**src/rtl/pe_column_ctrl.sv**
```systemverilog
// pe_column_ctrl
//   Sequencer for one column of N_PE processing elements. Routes a single
//   valid/ready byte stream into the PE filter/ifmap scratchpads with one-hot
//   load strobes, issues staggered start_conv pulses (one PE per cycle, top PE
//   first), captures the bottom PE psum into an output valid/ready register,
//   and repeats for cfg_num_out_i sliding ifmap windows.
//
// Ports
//   clk_i, rstn_i        clock, asynchronous active-low reset
//   cfg_go_i             job start, sampled only while idle
//   cfg_num_out_i        windows per job (0 is treated as 1)
//   in_data_i/valid/rdy  filter/ifmap byte stream
//   pe_data_o            byte broadcast to all PEs (in_data_i on accepted bytes)
//   filt_load_o          one-hot filter scratchpad load strobes
//   ifmap_load_o         one-hot ifmap scratchpad load strobes
//   start_conv_o         one-hot start_conv strobes
//   psum_i/psum_valid_i  result of the bottom PE
//   out_data_o/valid/rdy column result register
//   busy_o               high whenever a job is in progress
//   done_o               pulses in the cycle the last result is accepted
//
// Optional build macro PE_CTRL_PERF_EN adds stall_cnt_o (cycles in OUT with
// out_ready_i low) and job_cyc_o (busy cycles of the current/last job). Both
// saturate at 16'hFFFF and clear when a job is accepted.
//
// state  | meaning
// -------+-----------------------------------------------------------------
// IDLE   | waiting for cfg_go_i
// LOAD_F | streaming 3 filter taps into each PE, PE0 first
// LOAD_I | streaming ifmap: 3 taps per PE (first window) or 1 per PE (slide)
// RUN    | one start_conv pulse per cycle, PE0 .. PE(N_PE-1)
// WAIT   | waiting for the bottom PE psum
// OUT    | holding the result until the consumer accepts it

module pe_column_ctrl #(
    parameter int N_PE   = 3,
    parameter int NOUT_W = 8
) (
    input  logic              clk_i,
    input  logic              rstn_i,
    input  logic              cfg_go_i,
    input  logic [NOUT_W-1:0] cfg_num_out_i,
    input  logic [7:0]        in_data_i,
    input  logic              in_valid_i,
    output logic              in_ready_o,
    output logic [7:0]        pe_data_o,
    output logic [N_PE-1:0]   filt_load_o,
    output logic [N_PE-1:0]   ifmap_load_o,
    output logic [N_PE-1:0]   start_conv_o,
    input  logic [9:0]        psum_i,
    input  logic              psum_valid_i,
    output logic [9:0]        out_data_o,
    output logic              out_valid_o,
    input  logic              out_ready_i,
    output logic              busy_o,
    output logic              done_o
`ifdef PE_CTRL_PERF_EN
    ,
    output logic [15:0]       stall_cnt_o,
    output logic [15:0]       job_cyc_o
`endif
);

    localparam int PE_W = (N_PE > 1) ? $clog2(N_PE) : 1;
    localparam logic [PE_W-1:0] PE_LAST = PE_W'(N_PE - 1);

    typedef enum logic [2:0] {
        S_IDLE,
        S_LOAD_F,
        S_LOAD_I,
        S_RUN,
        S_WAIT,
        S_OUT
    } state_t;

    state_t            state_q, state_d;
    logic [PE_W-1:0]   pe_q, pe_d;          // PE currently being loaded
    logic [1:0]        tap_q, tap_d;        // tap within that PE
    logic              slide_q, slide_d;    // 1: ifmap load is a 1-byte-per-PE slide
    logic [PE_W-1:0]   run_q, run_d;        // PE receiving start_conv this cycle
    logic [NOUT_W-1:0] out_rem_q, out_rem_d; // results still owed, counts down to 1
    logic [9:0]        out_data_q, out_data_d;
    logic              out_valid_q, out_valid_d;

    logic              accept;
    logic              go_acc;
    logic              xfer;
    logic [N_PE-1:0]   pe_sel;
    logic [N_PE-1:0]   run_sel;

    assign in_ready_o = (state_q == S_LOAD_F) || (state_q == S_LOAD_I);
    assign accept     = in_ready_o && in_valid_i;
    assign go_acc     = (state_q == S_IDLE) && cfg_go_i;
    assign xfer       = (state_q == S_OUT) && out_valid_q && out_ready_i;

    always_comb begin
        pe_sel  = '0;
        run_sel = '0;
        for (int i = 0; i < N_PE; i++) begin
            pe_sel[i]  = (pe_q == PE_W'(i));
            run_sel[i] = (run_q == PE_W'(i));
        end
    end

    assign pe_data_o    = accept ? in_data_i : 8'd0;
    assign filt_load_o  = (accept && state_q == S_LOAD_F) ? pe_sel : '0;
    assign ifmap_load_o = (accept && state_q == S_LOAD_I) ? pe_sel : '0;
    assign start_conv_o = (state_q == S_RUN) ? run_sel : '0;
    assign out_data_o   = out_data_q;
    assign out_valid_o  = out_valid_q;
    assign busy_o       = (state_q != S_IDLE);
    assign done_o       = xfer && (out_rem_q == NOUT_W'(1));

    always_comb begin
        state_d     = state_q;
        pe_d        = pe_q;
        tap_d       = tap_q;
        slide_d     = slide_q;
        run_d       = run_q;
        out_rem_d   = out_rem_q;
        out_data_d  = out_data_q;
        out_valid_d = out_valid_q;

        case (state_q)
            S_IDLE: begin
                if (cfg_go_i) begin
                    out_rem_d = (cfg_num_out_i == '0) ? NOUT_W'(1) : cfg_num_out_i;
                    pe_d      = '0;
                    tap_d     = 2'd0;
                    slide_d   = 1'b0;
                    state_d   = S_LOAD_F;
                end
            end
            S_LOAD_F: begin
                if (accept) begin
                    if (tap_q == 2'd2) begin
                        tap_d = 2'd0;
                        if (pe_q == PE_LAST) begin
                            pe_d    = '0;
                            state_d = S_LOAD_I;
                        end else begin
                            pe_d = pe_q + PE_W'(1);
                        end
                    end else begin
                        tap_d = tap_q + 2'd1;
                    end
                end
            end
            S_LOAD_I: begin
                if (accept) begin
                    // A slide pushes a single new tap per PE; the first window fills all three.
                    if (slide_q || tap_q == 2'd2) begin
                        tap_d = 2'd0;
                        if (pe_q == PE_LAST) begin
                            pe_d    = '0;
                            run_d   = '0;
                            state_d = S_RUN;
                        end else begin
                            pe_d = pe_q + PE_W'(1);
                        end
                    end else begin
                        tap_d = tap_q + 2'd1;
                    end
                end
            end
            S_RUN: begin
                if (run_q == PE_LAST) begin
                    run_d   = '0;
                    state_d = S_WAIT;
                end else begin
                    run_d = run_q + PE_W'(1);
                end
            end
            S_WAIT: begin
                if (psum_valid_i) begin
                    out_data_d  = psum_i;
                    out_valid_d = 1'b1;
                    state_d     = S_OUT;
                end
            end
            S_OUT: begin
                if (xfer) begin
                    out_valid_d = 1'b0;
                    if (out_rem_q == NOUT_W'(1)) begin
                        out_rem_d = '0;
                        state_d   = S_IDLE;
                    end else begin
                        out_rem_d = out_rem_q - NOUT_W'(1);
                        slide_d   = 1'b1;
                        pe_d      = '0;
                        tap_d     = 2'd0;
                        state_d   = S_LOAD_I;
                    end
                end
            end
            default: state_d = S_IDLE;
        endcase
    end

    always_ff @(posedge clk_i or negedge rstn_i) begin
        if (!rstn_i) begin
            state_q     <= S_IDLE;
            pe_q        <= '0;
            tap_q       <= 2'd0;
            slide_q     <= 1'b0;
            run_q       <= '0;
            out_rem_q   <= '0;
            out_data_q  <= 10'd0;
            out_valid_q <= 1'b0;
        end else begin
            state_q     <= state_d;
            pe_q        <= pe_d;
            tap_q       <= tap_d;
            slide_q     <= slide_d;
            run_q       <= run_d;
            out_rem_q   <= out_rem_d;
            out_data_q  <= out_data_d;
            out_valid_q <= out_valid_d;
        end
    end

`ifdef PE_CTRL_PERF_EN
    logic [15:0] stall_cnt_q, stall_cnt_d;
    logic [15:0] job_cyc_q, job_cyc_d;

    always_comb begin
        stall_cnt_d = stall_cnt_q;
        job_cyc_d   = job_cyc_q;
        if (go_acc) begin
            stall_cnt_d = 16'd0;
            job_cyc_d   = 16'd0;
        end else begin
            if (state_q == S_OUT && !out_ready_i && stall_cnt_q != 16'hFFFF) begin
                stall_cnt_d = stall_cnt_q + 16'd1;
            end
            if (busy_o && job_cyc_q != 16'hFFFF) begin
                job_cyc_d = job_cyc_q + 16'd1;
            end
        end
    end

    always_ff @(posedge clk_i or negedge rstn_i) begin
        if (!rstn_i) begin
            stall_cnt_q <= 16'd0;
            job_cyc_q   <= 16'd0;
        end else begin
            stall_cnt_q <= stall_cnt_d;
            job_cyc_q   <= job_cyc_d;
        end
    end

    assign stall_cnt_o = stall_cnt_q;
    assign job_cyc_o   = job_cyc_q;
`endif

endmodule
```
**config.mk**
```make
export PLATFORM = ihp-sg13g2
export DESIGN_NAME = pe_column_ctrl
export DESIGN_NICKNAME = d
export VERILOG_FILES = /design/src/rtl/pe_column_ctrl.sv
export SDC_FILE = /design/constraint.sdc
export NUM_CORES = 1
export LEC_CHECK = 0
export ABC_AREA = 1
export BUFFER_PORTS_ARGS = -buffer_cell sg13g2_buf_1
export CAP_MARGIN = 15
export CORE_MARGIN = 20
export CORE_UTILIZATION = 48
export DETAILED_ROUTE_END_ITERATION = 6
export PLACE_DENSITY = 0.78
export REMOVE_ABC_BUFFERS = 1
export SLEW_MARGIN = 30
export SYNTH_ARGS = -nofsm -noshare
export SYNTH_HDL_FRONTEND = slang
export SYNTH_SLANG_ARGS = --single-unit
```
**constraint.sdc**
```tcl
create_clock -name clk_i -period 1.1 [get_ports clk_i]
set_clock_uncertainty 0.2 [all_clocks]
set_input_delay 0.055 -clock clk_i [delete_from_list [all_inputs] [get_ports clk_i]]
set_output_delay 0.055 -clock clk_i [all_outputs]
set_load 0.02 [all_outputs]
```
==> reports/qor.txt, run 1 <==
Status: finished, violations left
Failing checks: negative setup slack
Tap cell count: 0
Cts bufs inserted: 9
Routability cong.: 0.535
Die width: 124 µm
Total number of vias: 2214
Wire per inst: 22.2 µm
DR WL Metal3: 3140 µm
VDD IR max: 12.1 mV
Initial DRC count: 112
Floorplan Core Area: 6590 µm²
IO Pins: 63
Row count: 21
Finished Cell Area: 5140 µm²
Die footprint: 15300 µm²
Min cycle time layout: 1.41 ns
Crit path DAT: 1.16 ns
Synth Instances: 240
Top post-synthesis cells by count: 51 x nand2_1, 33 x nor2_1, 29 x dfrbpq_1
Vias in the first global route: 2086
Max Cap Viol: 0
Register clock-pin slew on the reported worst setup and hold paths: 0.04 ns
P&R area growth vs syn: 53.7%
Placement Setup Slack: -0.206 ns
Synth warnings: 1
H-tree depth: 3
Dpl hpwl: 6040 µm
Most common cell in the synthesized netlist: nand2_1
Cell area after placement: 4160 µm²
Number of synthesized register bits: 29
Core Util, Final: 78.0%
Layout Cells excl Fill: 415
Crit Path Class: register to output port
Setup TNS: -11.76 ns
CP endpoint kind: output port
NumNets Final: 446
First-pass GRT wire length: 13900 µm
Critical-path maximum fanout: 8
Leading area contributor after synthesis: dfrbpq_1
Slowest stage delay, CP: 0.23 ns
Initial antenna violation count: 0
Root Buffer: buf_4
Critical Path, Cell by Cell: inv_8, buf_8, nand3_1, nand2_1, buf_2, nand2_2, nor2b_1, buf_2
Area contributors post-synth: dfrbpq_1 42%, nand2_1 11%, nor2_1 7.2%, nand3_1 6.5%, mux2_1 5.4%
Hold slack final: 0.0402 ns
Register area share after synthesis: 42.4%
Max-slew violations: 0
Placed Cells: 355
Syn Area/Cell: 13.9 µm²
Post-synth top flop: dfrbpq_1
Final setup fails: 49
Tightest Pin Transition: 0.218 ns
Most frequent CP cell: buf_2
Diode count: 0
Clock insertion delay at the later pin of the skew report: 0.22 ns
1st-pass router iterations: 4
TritonCTS clock tree: done
Max-fanout violation count: 0
Fin crit share: 129%
Grt ovf: 0
Worst Setup Slack, final: -0.314 ns
Crit start category: register
Routed wl Metal4: 437 µm
Gr usage total: 8.15%
Mapped Area: 3350 µm²
Number of distinct library cells after synthesis: 25
FMAX: 707 MHz
Hold Vio Cnt, Final: 0
RSZ-0062 raised after global routing: yes
Pwr Total: 5.73 mW
Initial Util: 50.8%
Die Span Y: 124 µm
Fraction of layout cells with a size suffix above 1: 23.6%
Leakage: 134 nW
Post-DRT Antenna Nets: 0
Largest net degree at the start of global routing: 9
DRT Metal2 WL: 5620 µm
Share of the synthesized area in the top cell type: 42.4%
Total Routed Length: 9200 µm
# DRC: 0
Class of the worst hold path: input pin to register
I/O Buffers: 62
Slew Limit Headroom: 91.3%
Clk sink count: 29
Avg Vias per Cell: 5.33
CTS Buffer Depth: 2
P per Cell Area: 1110 nW/µm²
Crit-path slowest cell: dfrbpq_2
Worst EP required: 0.84 ns
cell type report:
cell class / count / area [µm²]
multi-input cells: 179 / 1710
flip-flops and latches: 29 / 1430
fillers: 287 / 1450
repair buffers: 170 / 1680
inverters: 25 / 180
clock buffers: 9 / 131
clock inverters: 3 / 16.3
placed cells by master (no fill, tap or decap), types with 13 or more instances in the layout:
cell type,synthesis,routed
buf_1,0,104
buf_2,0,32
dfrbpq_1,29,26
dlygate4sd3_1,0,19
inv_1,22,22
nand2_1,51,47
nand3_1,24,24
nor2_1,33,24
nor2_2,4,13
o21ai_1,14,14
flip-flops by register name, indices dropped and copies added, names as in the netlist:
| name | cells |
|---|---|
| slide_q | 1 |
| run_q | 2 |
| tap_q | 2 |
| state_q | 3 |
| pe_q | 2 |
| out_valid_o | 1 |
| out_rem_q | 8 |
| out_data_o | 10 |
worst paths after layout:
kind / endpoint / slack (ns) / start / cells past startpoint
setup / recovery: pe_data_o[6] / -0.31 / state_q[1] / 8
hold / removal: out_valid_o / 0.04 / psum_valid_i / 5
setup reg to reg: out_rem_q[6] / -0.30 / state_q[1] / 11
hold reg to reg: out_rem_q[5] / 0.09 / out_rem_q[5] / 2
max in group asynchronous: out_rem_q[2] / 0.17 / rstn_i / 3
min in group asynchronous: slide_q / 0.32 / rstn_i / 2
worst max-delay path, delay by kind of cell (launching register included):
kind          cells  cell delay [ns]
buf+inv           4             0.30
simple gates      4             0.41
flops             1             0.23
kinds of logic after synthesis:
kind of cell / after synthesis / share of synthesized area (%)
buffers and inverters: 32 / 9.81
AO/OA/AOI/OAI: 24 / 6.72
flip-flops: 29 / 42.4
multiplexers: 10 / 5.42
AND/OR/NAND/NOR: 145 / 35.6
metal layers:
| metal | vias up | GRT usage (%) | share of wire (%) |
|---|---|---|---|
| Metal1 | 1147 | - | - |
| Metal2 | 983 | 24.2 | 61 |
| Metal3 | 84 | 10.2 | 34 |
| Metal4 | 0 | 0 | 4.8 |
| Metal5 | - | 0 | 0 |
where the power goes:
group / internal, mW / switching (mW) / total, mW
sequential: 2.11 / 0.219 / 2.33
combinational: 1.30 / 1.53 / 2.83
clock: 0.307 / 0.265 / 0.571
timing repair:
item / in CTS / in global routing
setup buffers: 24 / 7
hold endpoints to repair: 21 / 0
hold buffers: 19 / 0
pin swaps: 22 / 7
endpoints found under the setup margin: 49 / 49
gates resized for setup: 60 / 12
Note: power is estimated with default switching activity, not from simulation.
==> run 2, diff against run 1 <==
--- a/constraint.sdc
+++ b/constraint.sdc
@@ -3,3 +3,3 @@
 set_input_delay 0.055 -clock clk_i [delete_from_list [all_inputs] [get_ports clk_i]]
 set_output_delay 0.055 -clock clk_i [all_outputs]
-set_load 0.02 [all_outputs]
+set_load 0.05 [all_outputs]
==> run 2 against run 1 <==
Net effect:
- the run still ends with negative setup slack unresolved
- register-to-register slack lost 0.09 ns
- sequential share of layout area shrank 3.3 points
- largest power group unchanged
- power grew 23%
- design area grew 13%
- die area is the same
- clock power grew 2%
==> reports/qor.txt, run 2 (synthesis gave the netlist of run 1 again) <==
Hold slack final: 0.0654 ns
Most frequent CP cell: nand2_1
Sw Share: 40.5%
R2R Path Start: state_q[0]
Floorplan Core Area: 6590 µm²
First-pass GRT wire length: 15800 µm
Final setup fails: 49
Status: finished, violations left
R2R depth: 11
Internal Power: 4.19 mW
Fraction of layout cells with a size suffix above 1: 32.5%
Critical-path maximum fanout: 6
Flop2flop setup slack: -0.39 ns
Most frequent cells in the layout: 105 x buf_1, 40 x buf_8, 33 x nand2_1
Diode count: 0
DRT Metal2 WL: 6610 µm
TritonCTS clock tree: done
Die width: 124 µm
P per Cell Area: 1210 nW/µm²
Crit-path slowest cell: dfrbpq_2
Die Span Y: 124 µm
Placed Cells: 357
Commonest non-fill, non-tap cell in the layout: buf_1
Max-slew violations: 0
1st-pass router iterations: 4
Row count: 21
Layout Cells excl Fill: 428
Min cycle time layout: 1.49 ns
Worst Path Buf+Inv: 4
RSZ-0062 raised after global routing: yes
Crit path DAT: 1.39 ns
DR WL Metal3: 4120 µm
Worst EP required: 1.00 ns
Class of the worst hold path: input pin to register
Avg Vias per Cell: 6.09
Slew Limit Headroom: 90.0%
P&R area growth vs syn: 74.2%
Tap cell count: 0
H-tree depth: 3
VDD IR max: 11.6 mV
Crit Path Class: register to register
Total Routed Length: 12300 µm
Hold Vio Cnt, Final: 0
Finished Cell Area: 5830 µm²
Hold Path Sink: slide_q
CP delay by family, top: simple AND/OR/NAND/NOR gates
Hold Path Depth: 6
Initial Util: 50.8%
Crit start category: register
Leakage: 121 nW
Routed wl Metal4: 1550 µm
Vias in the first global route: 2304
Clock Power Share: 8.3%
Worst Setup Slack, final: -0.387 ns
Multi-input gate area: 1810 µm²
# fillers: 188
CTS Buffer Depth: 2
Die footprint: 15300 µm²
Hold Crit Start: cfg_go_i
Psw: 2.86 mW
Reg area: 1430 µm²
NumNets Final: 459
Gr usage total: 9.27%
FMAX: 673 MHz
Grt ovf: 0
Failing checks: negative setup slack
Routability cong.: 0.533
Initial antenna violation count: 0
Clk sink count: 29
CP endpoint kind: register
Cts bufs inserted: 9
Register clock-pin slew on the reported worst setup and hold paths: 0.04 ns
Tightest Pin Transition: 0.250 ns
Critical Path, Cell by Cell: buf_8, buf_8, nor2_2, buf_2, nand3b_1, nand2_1, nor2_1, nand3_1, buf_1, nand2_1, nand2_1
Clock insertion delay at the later pin of the skew report: 0.22 ns
Max-fanout violation count: 0
# DRC: 0
Root Buffer: buf_4
Sequential power share: 33.0%
Placement Setup Slack: -0.156 ns
Largest net degree at the start of global routing: 9
Post-DRT Antenna Nets: 0
IO Pins: 63
RR Endpoint: state_q[1]
Max reg flops: 10
Max Cap Viol: 0
Dpl hpwl: 6110 µm
Slowest stage delay, CP: 0.20 ns
Total number of vias: 2605
Initial DRC count: 222
Combinational share of power: 58.7%
Wire per inst: 28.7 µm
I/O Buffers: 62
Fin crit share: 135%
Cell area after placement: 4560 µm²
==> run 2: cell types whose count changed in the layout (fill, tap and decap cells not counted), sizes merged <==
cell / previous run / this run
buf: 160 / 173
==> run 2: worst min-delay path, stage by stage <==
cell	delay, ns
buf_1	0.06
nand3_1	0.08
buf_1	0.09
buf_1	0.08
inv_2	0.04
a21oi_2	0.03
==> run 2: cell type report <==
cell class	count	share of cell area, %
Timing Repair Buffer	183	38.5
Multi-Input combinational cell	179	31.0
Sequential cell	29	24.5
Inverter	25	3.48
Clock buffer	9	2.24
Clock inverter	3	0.280
==> run 2: repair_timing <==
action / CTS / global route
setup endpoints to repair: 49 / 49
hold buffers: 19 / 0
setup buffers: 28 / 22
hold endpoints to repair: 22 / 0
resized for setup: 56 / 38
pin swaps: 21 / 19
==> run 2: how the worst max path moves through the flow <==
stage	from	endpoint	slack (ns)	cells after the start
6_report	state_q[0]	state_q[1]	-0.39	11
5_1_grt	state_q[2]	pe_data_o[1]	-0.44	8
4_1_cts	state_q[1]	pe_data_o[5]	-0.25	8
3_5_place_dp	state_q[2]	pe_q[1]	-0.16	8
3_3_place_gp	state_q[2]	state_q[1]	-0.12	8
2_1_floorplan	state_q[2]	run_q[1]	-0.50	4
==> run 2: metal layers <==
| layer | track usage (%) | vias up | part of all wire (%) |
|---|---|---|---|
| Metal3 | 11.2 | 223 | 34 |
| Metal4 | 1.81 | 4 | 13 |
| Metal1 | - | 1169 | - |
| Metal5 | 0 | - | 0.057 |
| Metal2 | 26.2 | 1209 | 54 |
==> run 2: through the flow <==
stage          power [mW]  utilization (%)  setup TNS [ns]
6_report             7.05             88.5          -14.39
3_5_place_dp         5.15             69.2           -3.70
2_1_floorplan        3.94                -          -11.90
5_1_grt              7.35             88.5          -17.65
4_1_cts              6.23             82.7           -7.98
3_3_place_gp         5.07             69.2           -3.13
==> run 2: power groups by stage <==
| stage | combinational (mW) | clock (mW) | sequential [mW] |
|---|---|---|---|
| 5_1_grt | 4.36 | 0.633 | 2.36 |
| 4_1_cts | 3.35 | 0.576 | 2.30 |
| 2_1_floorplan | 1.33 | 0 | 2.61 |
| 3_5_place_dp | 2.87 | 0 | 2.28 |
| 3_3_place_gp | 2.79 | 0 | 2.27 |
| 6_report | 4.14 | 0.585 | 2.32 |
